### src/rtl/prog_uart_loader.sv
// ---------------------------------------------------------------------------
// prog_uart_loader
// UART program loader sitting upstream of main memory. Hunts for a 4-byte
// magic sequence on the programming RX line, reads a 32-bit little-endian
// word count, then streams that many little-endian words into the RAM write
// port. The core is held in reset and the program-mode LED is lit while a
// load is in progress. A framing error or an inter-byte timeout aborts the
// load with a single-cycle error pulse.
//
// Ports
//   clk_i            clock
//   rst_ni           asynchronous reset, active low
//   prog_rx_i        UART RX line, idle high, 8N1, asynchronous to clk_i
//   wr_en_o          one-cycle RAM write strobe
//   wr_addr_o        RAM word address
//   wr_data_o        RAM write data
//   wr_strb_o        byte enables, 4'hF with wr_en_o, else 4'h0
//   system_reset_o   active-low core reset, low while loading
//   prog_mode_led_o  high while receiving the length or the image
//   prog_err_o       one-cycle pulse when a load is aborted
// ---------------------------------------------------------------------------
module prog_uart_loader #(
   parameter int unsigned CLK_FREQ    = 100_000_000,
   parameter int unsigned BAUD        = 115200,
   parameter int unsigned RAM_DEPTH   = 32'h40000,
   parameter int unsigned ADDR_W      = $clog2(RAM_DEPTH * 4) - 2,
   parameter logic [31:0] MAGIC       = 32'h4B47_4F54,
   parameter int unsigned TIMEOUT_CYC = CLK_FREQ / 10
) (
   input  logic              clk_i,
   input  logic              rst_ni,
   input  logic              prog_rx_i,
   output logic              wr_en_o,
   output logic [ADDR_W-1:0] wr_addr_o,
   output logic [31:0]       wr_data_o,
   output logic [3:0]        wr_strb_o,
   output logic              system_reset_o,
   output logic              prog_mode_led_o,
   output logic              prog_err_o
);

   localparam int unsigned CPB  = CLK_FREQ / BAUD;
   localparam int unsigned HALF = CPB / 2;
   localparam int unsigned BW   = $clog2(CPB);
   localparam int unsigned TW   = $clog2(TIMEOUT_CYC + 1);

   typedef enum logic [1:0] {
      RX_IDLE,
      RX_START,
      RX_DATA,
      RX_STOP
   } rx_state_e;

   typedef enum logic [1:0] {
      ST_HUNT,
      ST_LEN,
      ST_LOAD,
      ST_DONE
   } state_e;

   // ---------------- RX front end state ----------------
   logic              rx_meta_q, rx_sync_q, rx_prev_q;
   rx_state_e         rx_state_q, rx_state_d;
   logic [BW-1:0]     baud_q, baud_d;
   logic [2:0]        bit_q, bit_d;
   logic [7:0]        shift_q, shift_d;
   logic [7:0]        rx_byte_q, rx_byte_d;
   logic              byte_valid_q, byte_valid_d;
   logic              frame_err_q, frame_err_d;

   // ---------------- loader FSM state ----------------
   state_e            state_q, state_d;
   logic [1:0]        m_q, m_d;
   logic [31:0]       n_q, n_d;
   logic [31:0]       cnt_q, cnt_d;
   logic [31:0]       word_q, word_d;
   logic [TW-1:0]     timer_q, timer_d;
   logic              wr_en_q, wr_en_d;
   logic [ADDR_W-1:0] wr_addr_q, wr_addr_d;
   logic [31:0]       wr_data_q, wr_data_d;
   logic [3:0]        wr_strb_q, wr_strb_d;
   logic              sys_rst_q, sys_rst_d;
   logic              led_q, led_d;
   logic              err_q, err_d;

   logic [7:0]        magic_byte;
   logic [31:0]       word_next;
   logic [31:0]       n_next;

   // RX framing: start detect, mid-start glitch filter, data and stop sampling
   always_comb begin
      rx_state_d   = rx_state_q;
      baud_d       = baud_q + BW'(1);
      bit_d        = bit_q;
      shift_d      = shift_q;
      rx_byte_d    = rx_byte_q;
      byte_valid_d = 1'b0;
      frame_err_d  = 1'b0;
      case (rx_state_q)
         RX_IDLE: begin
            baud_d = '0;
            if (rx_prev_q && !rx_sync_q) begin
               rx_state_d = RX_START;
            end
         end
         RX_START: begin
            if (baud_q == BW'(HALF - 1)) begin
               baud_d     = '0;
               bit_d      = '0;
               // line back high at mid-start means the edge was a glitch
               rx_state_d = rx_sync_q ? RX_IDLE : RX_DATA;
            end
         end
         RX_DATA: begin
            if (baud_q == BW'(CPB - 1)) begin
               baud_d  = '0;
               shift_d = {rx_sync_q, shift_q[7:1]};
               bit_d   = bit_q + 3'd1;
               if (bit_q == 3'd7) begin
                  rx_state_d = RX_STOP;
               end
            end
         end
         RX_STOP: begin
            if (baud_q == BW'(CPB - 1)) begin
               baud_d     = '0;
               // leave at the stop sample so a back-to-back start edge is seen
               rx_state_d = RX_IDLE;
               if (rx_sync_q) begin
                  byte_valid_d = 1'b1;
                  rx_byte_d    = shift_q;
               end else begin
                  frame_err_d  = 1'b1;
               end
            end
         end
         default: rx_state_d = RX_IDLE;
      endcase
   end

   // Loader: magic hunt, length capture, word assembly and RAM writes
   always_comb begin
      state_d    = state_q;
      m_d        = m_q;
      n_d        = n_q;
      cnt_d      = cnt_q;
      word_d     = word_q;
      timer_d    = timer_q;
      wr_en_d    = 1'b0;
      wr_addr_d  = wr_addr_q;
      wr_data_d  = wr_data_q;
      err_d      = 1'b0;
      magic_byte = 8'(MAGIC >> {m_q, 3'b000});
      word_next  = {rx_byte_q, word_q[31:8]};
      n_next     = {rx_byte_q, n_q[31:8]};

      case (state_q)
         ST_HUNT: begin
            timer_d = '0;
            if (byte_valid_q) begin
               if (rx_byte_q == magic_byte) begin
                  m_d = m_q + 2'd1;
                  if (m_q == 2'd3) begin
                     state_d = ST_LEN;
                     n_d     = '0;
                  end
               end else begin
                  // a miss may itself be the first magic byte
                  m_d = (rx_byte_q == MAGIC[7:0]) ? 2'd1 : 2'd0;
               end
            end
         end
         ST_LEN, ST_LOAD: begin
            timer_d = timer_q + TW'(1);
            if (frame_err_q || (timer_q == TW'(TIMEOUT_CYC - 1))) begin
               err_d   = 1'b1;
               state_d = ST_HUNT;
               m_d     = '0;
               timer_d = '0;
            end else if (byte_valid_q) begin
               // count from 1 so the abort lands TIMEOUT_CYC after byte_valid
               timer_d = TW'(1);
               m_d     = m_q + 2'd1;
               if (state_q == ST_LEN) begin
                  n_d = n_next;
                  if (m_q == 2'd3) begin
                     state_d = (n_next == '0) ? ST_DONE : ST_LOAD;
                     cnt_d   = '0;
                  end
               end else begin
                  word_d = word_next;
                  if (m_q == 2'd3) begin
                     // words beyond the RAM are consumed but never written
                     if (cnt_q < RAM_DEPTH) begin
                        wr_en_d   = 1'b1;
                        wr_addr_d = ADDR_W'(cnt_q);
                        wr_data_d = word_next;
                     end
                     cnt_d = cnt_q + 32'd1;
                     if ((cnt_q + 32'd1) == n_q) begin
                        state_d = ST_DONE;
                     end
                  end
               end
            end
         end
         ST_DONE: begin
            state_d = ST_HUNT;
            m_d     = '0;
            timer_d = '0;
         end
         default: state_d = ST_HUNT;
      endcase

      wr_strb_d = wr_en_d ? 4'hF : 4'h0;
      sys_rst_d = (state_d == ST_HUNT);
      led_d     = (state_d == ST_LEN) || (state_d == ST_LOAD);
   end

   // State and output registers
   always_ff @(posedge clk_i or negedge rst_ni) begin
      if (!rst_ni) begin
         rx_meta_q    <= 1'b1;
         rx_sync_q    <= 1'b1;
         rx_prev_q    <= 1'b1;
         rx_state_q   <= RX_IDLE;
         baud_q       <= '0;
         bit_q        <= '0;
         shift_q      <= '0;
         rx_byte_q    <= '0;
         byte_valid_q <= 1'b0;
         frame_err_q  <= 1'b0;
         state_q      <= ST_HUNT;
         m_q          <= '0;
         n_q          <= '0;
         cnt_q        <= '0;
         word_q       <= '0;
         timer_q      <= '0;
         wr_en_q      <= 1'b0;
         wr_addr_q    <= '0;
         wr_data_q    <= '0;
         wr_strb_q    <= '0;
         sys_rst_q    <= 1'b1;
         led_q        <= 1'b0;
         err_q        <= 1'b0;
      end else begin
         rx_meta_q    <= prog_rx_i;
         rx_sync_q    <= rx_meta_q;
         rx_prev_q    <= rx_sync_q;
         rx_state_q   <= rx_state_d;
         baud_q       <= baud_d;
         bit_q        <= bit_d;
         shift_q      <= shift_d;
         rx_byte_q    <= rx_byte_d;
         byte_valid_q <= byte_valid_d;
         frame_err_q  <= frame_err_d;
         state_q      <= state_d;
         m_q          <= m_d;
         n_q          <= n_d;
         cnt_q        <= cnt_d;
         word_q       <= word_d;
         timer_q      <= timer_d;
         wr_en_q      <= wr_en_d;
         wr_addr_q    <= wr_addr_d;
         wr_data_q    <= wr_data_d;
         wr_strb_q    <= wr_strb_d;
         sys_rst_q    <= sys_rst_d;
         led_q        <= led_d;
         err_q        <= err_d;
      end
   end

   assign wr_en_o         = wr_en_q;
   assign wr_addr_o       = wr_addr_q;
   assign wr_data_o       = wr_data_q;
   assign wr_strb_o       = wr_strb_q;
   assign system_reset_o  = sys_rst_q;
   assign prog_mode_led_o = led_q;
   assign prog_err_o      = err_q;

endmodule

### config.mk
export PLATFORM = asap7
export DESIGN_NAME = prog_uart_loader
export DESIGN_NICKNAME = d
export VERILOG_FILES = /design/src/rtl/prog_uart_loader.sv
export SDC_FILE = /design/constraint.sdc
export NUM_CORES = 1
export LEC_CHECK = 0
export ABC_AREA = 1
export ABC_CLOCK_PERIOD_IN_PS = 380
export BUFFER_PORTS_ARGS = -buffer_cell BUFx2_ASAP7_75t_R
export CAP_MARGIN = 40
export CORE_ASPECT_RATIO = 0.7
export CORE_MARGIN = 1.2
export CORE_UTILIZATION = 56
export CORNER = TC
export DETAILED_ROUTE_END_ITERATION = 16
export PLACE_DENSITY = 0.88
export RECOVER_POWER = 25
export SLEW_MARGIN = 5
export SYNTH_ARGS = -nofsm -noshare
export SYNTH_HDL_FRONTEND = slang
export SYNTH_SLANG_ARGS = --single-unit
export TNS_END_PERCENT = 50
### constraint.sdc
# times in ps, capacitances in fF
create_clock -name clk_i -period 380 [get_ports clk_i]
set_input_delay 76 -clock clk_i [delete_from_list [all_inputs] [get_ports clk_i]]
set_output_delay 76 -clock clk_i [all_outputs]
set_load 1 [all_outputs]
==> results of run 1 <==
-- routing by layer --
layer | track usage [%] | wire length (um) | up-vias
M1 | - | - | 4382
M2 | 27.1 | 1220 | 6497
M3 | 20.5 | 1640 | 1169
M4 | 3.42 | 573 | 106
M5 | 1.49 | 73 | 0
M6 | 0 | 0 | 0
M7 | 0 | 0 | -
-- power by group through the flow --
stage / Clock, uW / Combinational [uW] / Sequential (uW)
global placement: 0 / 96.1 / 402
detailed placement: 0 / 97.9 / 403
finish: 518 / 99.7 / 393
CTS: 518 / 98.8 / 393
floorplan: 0 / 78.2 / 401
global route: 539 / 108 / 394
-- worst max-delay path, cell delays in order (launching register included) --
cell and delay, ps:
DFFASRHQNx1 75, NOR2x1 27, NAND2x1 27, NOR2x1 26
NAND2x1 25, INVx1 18, NAND2x2 19, AND3x1 29
NOR2x1 13, NAND2x1 16, NOR2x1 14, NAND3x1 21
OAI21x1 14, AOI21x1 23, XOR2x1 25
-- how the worst max path moves through the flow --
stage	end	slack (ps)
2_1_floorplan	prog_mode_led_o	-11
3_3_place_gp	prog_mode_led_o	-0.7
3_5_place_dp	prog_mode_led_o	-8
4_1_cts	prog_mode_led_o	0.04
5_1_grt	prog_mode_led_o	-20
6_report	prog_mode_led_o	-11
-- state kept, by name, indices dropped and copies added, names as in the netlist, 2 cells and up --
register / count
cnt_q: 32
n_q: 32
wr_data_o: 32
timer_q: 24
word_q: 24
wr_addr_o: 18
baud_q: 10
rx_byte_q: 8
shift_q: 8
bit_q: 3
m_q: 2
rx_state_q: 2
state_q: 2
-- repair_timing --
action / 4_1_cts / 5_1_grt
pin swaps: 30 / 25
gates cloned: 0 / 2
endpoints found under the setup margin: 3 / 86
hold endpoints to repair: 19 / 0
resized for setup: 8 / 14
setup buffers: 18 / 11
hold buffers: 3 / 0
-- area by class of cell --
| class | count | area [um2] |
|---|---|---|
| clock buffer | 40 | 6.05 |
| fill | 1243 | 91.2 |
| inverter | 219 | 9.75 |
| multi-input combinational | 742 | 74.6 |
| sequential | 206 | 78.1 |
| tap | 104 | 3.03 |
| tie | 206 | 9.01 |
| timing repair buffer | 175 | 15.6 |
-- layout by cell type (no fill, tap or decap), types with 20 or more instances in the layout --
cell,n
DFFASRHQNx1,206
BUFx8,26
INVx1,210
NAND2x1,105
AO21x1,98
AND3x1,50
OR3x1,41
AOI21x1,29
BUFx2,73
AND2x2,28
BUFx3,91
NOR2x1,175
TIEHIx1,206
OAI21x1,61
OA21x2,20
AO32x1,30
-- stage by stage --
step	utilization (%)	hold slack [ps]	setup TNS, ps	setup WS [ps]	cell area (um2)
after detailed placement	64.8	48.5	-7.64	-7.64	186
after floorplan	-	46.6	-36.6	-11.0	174
after CTS	67.7	5.27	0	0.0376	195
final	68.3	15.3	-20.8	-11.4	196
after global routing	68.3	10.8	-51.1	-20.2	196
after global placement	64.8	47.9	-0.732	-0.732	186
-- cell families after synthesis --
| kind of cell | after synthesis | synth area share, % |
|---|---|---|
| buffers and inverters | 264 | 7.96 |
| XOR/XNOR | 21 | 2.06 |
| AO/OA/AOI/OAI | 246 | 15.6 |
| AND/OR/NAND/NOR | 474 | 27.1 |
| other | 1 | 0.0265 |
| flip-flops | 206 | 47.3 |
==> out/metrics.yaml, run 1 <==
internal_power_uw: 709
io_pins: 61
yosysUniqueCellTypes: 37
p_leak_uw: 0.164
layout.nets: 1577
finalPower_uw: 1010
rows: 52
rsz0062_at_grt: "yes"
maxSlewViolCount: 0
path_max_fanout: 3
r2r-end: "prog_mode_led_o"
drc: 0
synth-seq-cells: 206
grt_max_degree: 53
dieArea_um2: 384
first_pass_iters: 4
power_frac_comb_pct: 9.9
outcome: "complete, but fails checks"
insertedDiodeCount: 0
synthesis.instances: 1212
worstSetupStartpoint: "cnt_q[18]"
max_slew_margin_pct: 17.4
powerDensity_nw_per_um2: 5150
setup_ws_ps: -11.4
power.switching_uw: 301
whs_path_depth: 3
gr-usage-all-layers_pct: 10.7
final_antenna_net_count: 0
clk_latency_ps: 97
core_um2: 287
clkPwrFrac_pct: 51.2
endpoint_kind: "flip-flop"
initial_core_util_pct: 57.5
fmax_mhz: 2560
grt_pass1_wl_um: 5460
grt.overflow.total: 0
die_w_um: 22.9
drt-total-wl_um: 3500
tritoncts: "done"
root_buffer: "BUFx4"
wl_per_cell_um: 2.07
worstRegToRegCells: 14
yosysTopAreaCell: "DFFASRHQNx1"
num_vias: 12200
port_buffers: 60
synth_area_um2: 165
worst_slew_pin_slew_ps: 264
hold_class: "input pin to flip-flop"
cts_max_level: 1
fin_skew_ps: 8.81
placedCellCount: 1619
gp_congestion: 0.604
yosysMostFrequentCell: "INVx1"
clockBufferDepth: 3
seq_power_share_pct: 38.9
layout-drive-gt1-share_pct: 20.4
syn_avg_cell_area_um2: 0.136
whs_endpoint: "rx_meta_q"
fp.dieH_um: 16.8
timing.rr.start: "cnt_q[18]"
critPathKind: "flip-flop to flip-flop"
critical_path_arrival_ps: 468
dp_hpwl_um: 2510
start_kind: "flip-flop"
area_growth_pct: 18.7
swShare_pct: 29.8
setup-violations-final: 2
yosys_warnings: 1
fin_crit_sh_pct: 103
viasPerCell: 7.18
hp-start: "prog_rx_i"
period_minus_slack_ps: 391
ys_seq_area_share_pct: 47.3
violations: "negative setup slack"
grt_pass1_vias: 10800
final_cells: 1692
synth_top_area_share_pct: 47.3
cts_buffers: 24
drt-initial-drc-count: 452
ys_top_cells_by_area: "DFFASRHQNx1 (47%), NOR2x1 (9.4%), NAND2x1 (5.8%)"
finalHoldViolCount: 0
synth_common_cells: "INVx1 (214), DFFASRHQNx1 (206), NOR2x1 (178)"
synthArstFlopShare_pct: 100
irDropWorstVdd_mv: 2.80
r2r_slack_ps: -11
cp.required_ps: 457
maxCapViolCount: 0
clk_pin_slew_ps: 16
cts.sinks: 206
ys.flop_type: "DFFASRHQNx1"
No activity file was read; power rests on OpenSTA's default activity.
==> inputs of run 2 (changes only) <==
--- a/config.mk
+++ b/config.mk
@@ -11,10 +11,10 @@
 export CAP_MARGIN = 40
 export CORE_ASPECT_RATIO = 0.7
 export CORE_MARGIN = 1.2
-export CORE_UTILIZATION = 56
+export CORE_UTILIZATION = 50
 export CORNER = TC
 export DETAILED_ROUTE_END_ITERATION = 16
-export PLACE_DENSITY = 0.88
+export PLACE_DENSITY = 0.81
 export RECOVER_POWER = 25
 export SLEW_MARGIN = 5
 export SYNTH_ARGS = -nofsm -noshare
==> run 2 against run 1 <==
Compared with the run above: the flow still finishes with violations (negative setup slack); critical path depth is the same; sequential cell count is the same; cell area is essentially flat; largest cell class unchanged; highest routed layer unchanged.
==> out/metrics.yaml, run 2 (same netlist as run 1, synthesis figures left out) <==
outcome: "complete, but fails checks"
violations: "negative setup slack"
root_buffer: "BUFx8"
cp.required_ps: 438
critical_path_arrival_ps: 446
endpoint: "prog_mode_led_o"
drt-initial-drc-count: 371
gp_congestion: 0.608
fp.dieH_um: 17.6
port_buffers: 60
worst_hold_slack_ps: 15.0
final_common_cell: "INVx1"
dr.max_layer_used: "M5"
start_kind: "flip-flop"
area_growth_pct: 18.7
fin_crit_sh_pct: 102
critPathSlowestCell: "DFFASRHQNx1"
worstSetupStartpoint: "cnt_q[19]"
r2r_slack_ps: -8
cts_max_level: 1
critPathKind: "flip-flop to flip-flop"
period_minus_slack_ps: 388
setup-violations-final: 2
post-place-ws_ps: -15.1
placedCellCount: 1628
drc: 0
final_cell_area_um2: 196
maxCapViolCount: 0
dieArea_um2: 425
worst_slew_pin_slew_ps: 226
worstRegToRegCells: 14
critPathMaxStageDelay_ps: 82
endpoint_kind: "flip-flop"
powerDensity_nw_per_um2: 4980
wl_m2_um: 1270
rows: 55
gr-usage-all-layers_pct: 9.40
io_pins: 61
place_area_um2: 187
final_cells: 1686
viasPerCell: 7.00
tritoncts: "done"
wl_m4_um: 487
cts.sinks: 206
initial_core_util_pct: 51.4
clockBufferDepth: 3
irDropWorstVdd_mv: 3.73
grt_pass1_wl_um: 5300
layout.nets: 1573
grt_max_degree: 52
cts_buffers: 13
fin_skew_ps: 7.70
max_slew_margin_pct: 29.5
hold_class: "input pin to flip-flop"
num_vias: 11800
core_um2: 322
maxSlewViolCount: 0
dp_hpwl_um: 2510
p_leak_uw: 0.166
crit_chain: "NOR2x1 > NAND2x1 > NOR2x1 > NAND2x1 > INVx1 > NAND2x2 > AND3x1 > NOR2x1 > NAND2x1 > NOR2x1 > NAND3x1 > OAI21x1 > AOI21x1 > XOR2x1"
path_common_cell: "NOR2x1"
grt.overflow.total: 0
timing.rr.start: "cnt_q[19]"
first_pass_iters: 4
dr_wl_m3_um: 1580
fin_util_pct: 60.9
drt-total-wl_um: 3410
layout-drive-gt1-share_pct: 19.7
path_max_fanout: 4
die_w_um: 24.1
setup_ws_ps: -8.00
r2r-end: "prog_mode_led_o"
clk_pin_slew_ps: 15
finalHoldViolCount: 0
hp-start: "prog_rx_i"
grt_pass1_vias: 10500
most-common-layout-cells: "INVx1 (211), DFFASRHQNx1 (206), TIEHIx1 (206)"
wl_per_cell_um: 2.02
final_antenna_net_count: 0
clk_latency_ps: 80
rsz0062_at_grt: "yes"
insertedDiodeCount: 0
fmax_mhz: 2580
[run 2: worst min path at each step]
stage | to | depth (start not counted)
after floorplan | rx_sync_q | 1
after global placement | rx_sync_q | 1
after detailed placement | rx_sync_q | 1
after CTS | rx_meta_q | 2
after global routing | rx_meta_q | 2
final | rx_meta_q | 2
[run 2: metrics by stage]
stage / TNS [ps] / power, uW
after global placement: -8.80 / 498
final: -13.5 / 975
after detailed placement: -21.2 / 499
after global routing: -49.5 / 1000
after CTS: -3.13 / 977
after floorplan: -36.6 / 479
[run 2: routing by layer]
metal	global-route usage (%)	vias up
M1	-	4367
M2	24.1	6443
M3	17.7	906
M4	3.22	83
M5	1.35	0
M6	0	0
M7	0	-
[run 2: critical path, delay by kind of cell (launching register included)]
kind                      cells  cell delay [ps]
and+or+nand+nor              10              204
xor gates and xnor gates      1               25
buffers and inverters         1               18
AOI/OAI and AO/OA             2               36
DFF                           1               82
[run 2: report_power, final]
group / switching, uW / internal, uW / leakage, uW / total (uW)
logic: 64.2 / 33.9 / 0.129 / 98.2
clock network: 225 / 260 / 0.00747 / 484
registers: 15.2 / 377 / 0.0293 / 393
total: 304 / 671 / 0.166 / 975
[run 2: repair_timing]
| item | 4_1_cts | 5_1_grt |
|---|---|---|
| hold buffers | 2 | 0 |
| pin swaps | 16 | 16 |
| setup endpoints to repair | 3 | 93 |
| resized for setup | 4 | 22 |
| hold endpoints to repair | 14 | 0 |
| cloned | 0 | 6 |
| setup buffers | 11 | 18 |
[run 2: layout make-up]
| cell class | instances | area, um2 |
|---|---|---|
| Timing Repair Buffer | 183 | 16.6 |
| Multi-Input combinational cell | 741 | 74.3 |
| Clock inverter | 2 | 0.423 |
| Tie cell | 206 | 9.01 |
| Sequential cell | 206 | 78.1 |
| Tap cell | 110 | 3.21 |
| Inverter | 219 | 9.74 |
| Fill cell | 1565 | 126 |
| Clock buffer | 19 | 4.67 |
==> inputs of run 3 (changes only) <==
--- a/config.mk
+++ b/config.mk
@@ -7,14 +7,16 @@
 export LEC_CHECK = 0
 export ABC_AREA = 1
 export ABC_CLOCK_PERIOD_IN_PS = 380
-export BUFFER_PORTS_ARGS = -buffer_cell BUFx2_ASAP7_75t_R
+export BUFFER_PORTS_ARGS = -buffer_cell BUFx4_ASAP7_75t_R
 export CAP_MARGIN = 40
+export CELL_PAD_IN_SITES_DETAIL_PLACEMENT = 1
+export CELL_PAD_IN_SITES_GLOBAL_PLACEMENT = 2
 export CORE_ASPECT_RATIO = 0.7
 export CORE_MARGIN = 1.2
-export CORE_UTILIZATION = 50
+export CORE_UTILIZATION = 38
 export CORNER = TC
 export DETAILED_ROUTE_END_ITERATION = 16
-export PLACE_DENSITY = 0.81
+export PLACE_DENSITY = 0.87
 export RECOVER_POWER = 25
 export SLEW_MARGIN = 5
 export SYNTH_ARGS = -nofsm -noshare
==> run 3 against run 2 <==
Compared with the run above: the flow still finishes with violations (negative setup slack); clock skew up 0.24 ps; first-iteration DRC count up 3.0%; via count down 0.68%; die area up 28%; sequential share of layout area down 0.47 points; global-route usage down 0.99 points; sequential cell count unchanged; routed wire length up 11%; cell area up 1.2%; largest cell class unchanged.
==> out/metrics.yaml, run 3 (same netlist as run 1, synthesis figures left out) <==
outcome: "complete, but fails checks"
violations: "negative setup slack"
dieArea_um2: 542
rsz0062_at_grt: "yes"
insertedDiodeCount: 0
final_common_cell: "INVx1"
io_pins: 61
drt-initial-drc-count: 382
layout-drive-gt1-share_pct: 20.1
layout.nets: 1575
grt.overflow.total: 0
cp_num_buf_inv: 1
root_buffer: "BUFx8"
start_kind: "flip-flop"
drc: 0
dp_hpwl_um: 2840
first_pass_iters: 6
use_m2_pct: 22.5
nFillCells: 2797
clockBufferDepth: 3
viasPerCell: 6.87
fin_skew_ps: 7.94
fin_crit_sh_pct: 103
drt-total-wl_um: 3790
finalHoldViolCount: 0
wl_per_cell_um: 2.22
swShare_pct: 31.5
grt.busiest_layer: "M2"
setup-violations-final: 2
p_leak_uw: 0.171
maxSlewViolCount: 0
power_frac_comb_pct: 10.2
maxCapViolCount: 0
setup_ws_ps: -12.9
port_buffers: 60
critPathSlowestCell: "DFFASRHQNx1"
internal_power_uw: 666
crit_family: "simple AND/OR/NAND/NOR gates"
irDropWorstVdd_mv: 2.44
clk_pin_slew_ps: 20
tritoncts: "done"
cts_buffers: 13
path_max_fanout: 4
clk_latency_ps: 81
cts.sinks: 206
finalPower_uw: 973
endpoint_kind: "flip-flop"
gr-usage-all-layers_pct: 8.42
cp.required_ps: 439
critPathMaxStageDelay_ps: 70
clkPwrFrac_pct: 49.5
powerDensity_nw_per_um2: 4910
critPathKind: "flip-flop to flip-flop"
most-common-layout-cells: "INVx1 (210), DFFASRHQNx1 (206), TIEHIx1 (206)"
use_m4_pct: 2.14
worst_slew_pin_slew_ps: 314
crit_chain: "NOR2x2 > NAND2x2 > BUFx6f > NOR2x2 > NAND2x2 > NOR2x1 > XOR2x2 > XOR2x2 > AOI21x1 > NAND3x1 > OAI21x1 > AOI21x1 > XOR2x1"
area_growth_pct: 20.1
fmax_mhz: 2540
fp.dieH_um: 19.8
cts_max_level: 1
grt_pass1_vias: 10800
period_minus_slack_ps: 393
num_vias: 11700
grt_pass1_wl_um: 5870
final_antenna_net_count: 0
seq_power_share_pct: 40.3
power.switching_uw: 307
gp_congestion: 0.590
grt_max_degree: 60
die_w_um: 27.3
worst_hold_slack_ps: 19.0
hold_class: "input pin to flip-flop"
gr-usage-m3_pct: 15.6
critical_path_arrival_ps: 452
max_slew_margin_pct: 1.73
initial_core_util_pct: 38.5
rows: 64
core_um2: 429
## run 3: changes by cell type in the layout (fill, tap and decap cells not counted), moves of 2 or more
cell     before  now
BUFx2        68    7
BUFx4         0   59
BUFx3        96  109
BUFx6f       14    8
NAND2x1     108  104
NAND2x2      13   17
BUFx12f       3    0
BUFx10        4    2
BUFx4f        3    1
INVx4         1    3
## run 3: timing repair
item | in CTS | in global routing
cloned | 0 | 1
hold buffers | 1 | 1
endpoints found under the hold margin | 9 | 1
setup buffers | 14 | 2
setup endpoints to repair | 3 | 63
pin swaps | 28 | 13
gates resized for setup | 9 | 8
## run 3: worst register-to-register path, delay by kind of cell, from the launching register on
| kind | cells | stage delay (ps) |
|---|---|---|
| compound gates | 3 | 47 |
| buf+inv | 1 | 25 |
| flops | 1 | 70 |
| simple gates | 6 | 136 |
| xor+xnor | 3 | 93 |
## run 3: layout make-up
type / instances / area, um2 / area share, %
Inverter: 219 / 9.77 / 4.93
Timing Repair Buffer: 185 / 18.0 / 9.09
Multi-Input combinational cell: 741 / 74.6 / 37.6
Sequential cell: 206 / 78.1 / 39.4
Clock buffer: 18 / 4.56 / 2.30
Tie cell: 206 / 9.01 / 4.54
Clock inverter: 3 / 0.496 / 0.250
Tap cell: 128 / 3.73 / 1.88
## run 3: path summary, 6_finish.rpt
path                                   end  cells after the start       from  slack [ps]
setup / recovery           prog_mode_led_o                     13   cnt_q[0]         -13
min in group asynchronous    wr_addr_o[13]                      2     rst_ni          68
setup reg to reg           prog_mode_led_o                     13   cnt_q[0]         -13
max in group asynchronous          n_q[20]                      3     rst_ni         122
hold reg to reg                  rx_sync_q                      1  rx_meta_q          48
hold / removal                   rx_meta_q                      2  prog_rx_i          19
## run 3: power by group through the flow
| stage | clock (uW) | combinational (uW) | sequential [uW] |
|---|---|---|---|
| global route | 507 | 107 | 394 |
| floorplan | 0 | 78.2 | 401 |
| CTS | 489 | 99.2 | 393 |
| finish | 482 | 98.8 | 393 |
| detailed placement | 0 | 98.6 | 403 |
| global placement | 0 | 97.8 | 402 |
## run 3: metrics by stage
stage	instances	setup TNS [ps]	setup slack, ps	instance area [um2]	utilization, %
6_report	1706	-25.8	-12.9	198	46.2
5_1_grt	1706	-63.7	-21.2	198	46.2
4_1_cts	1702	-15.9	-8.01	198	46.0
3_5_place_dp	1666	-38.9	-18.3	191	44.4
3_3_place_gp	1666	-12.7	-7.28	191	44.4
2_1_floorplan	1417	-36.6	-11.0	174	-
## run 3: metal layers
metal,routed length [um],part of all wire [%],vias to the layer above
M3,1700,45,625
M5,70,1.8,0
M7,0,0,-
M2,1640,43,6653
M6,0,0,0
M1,-,-,4369
M4,375,9.9,72
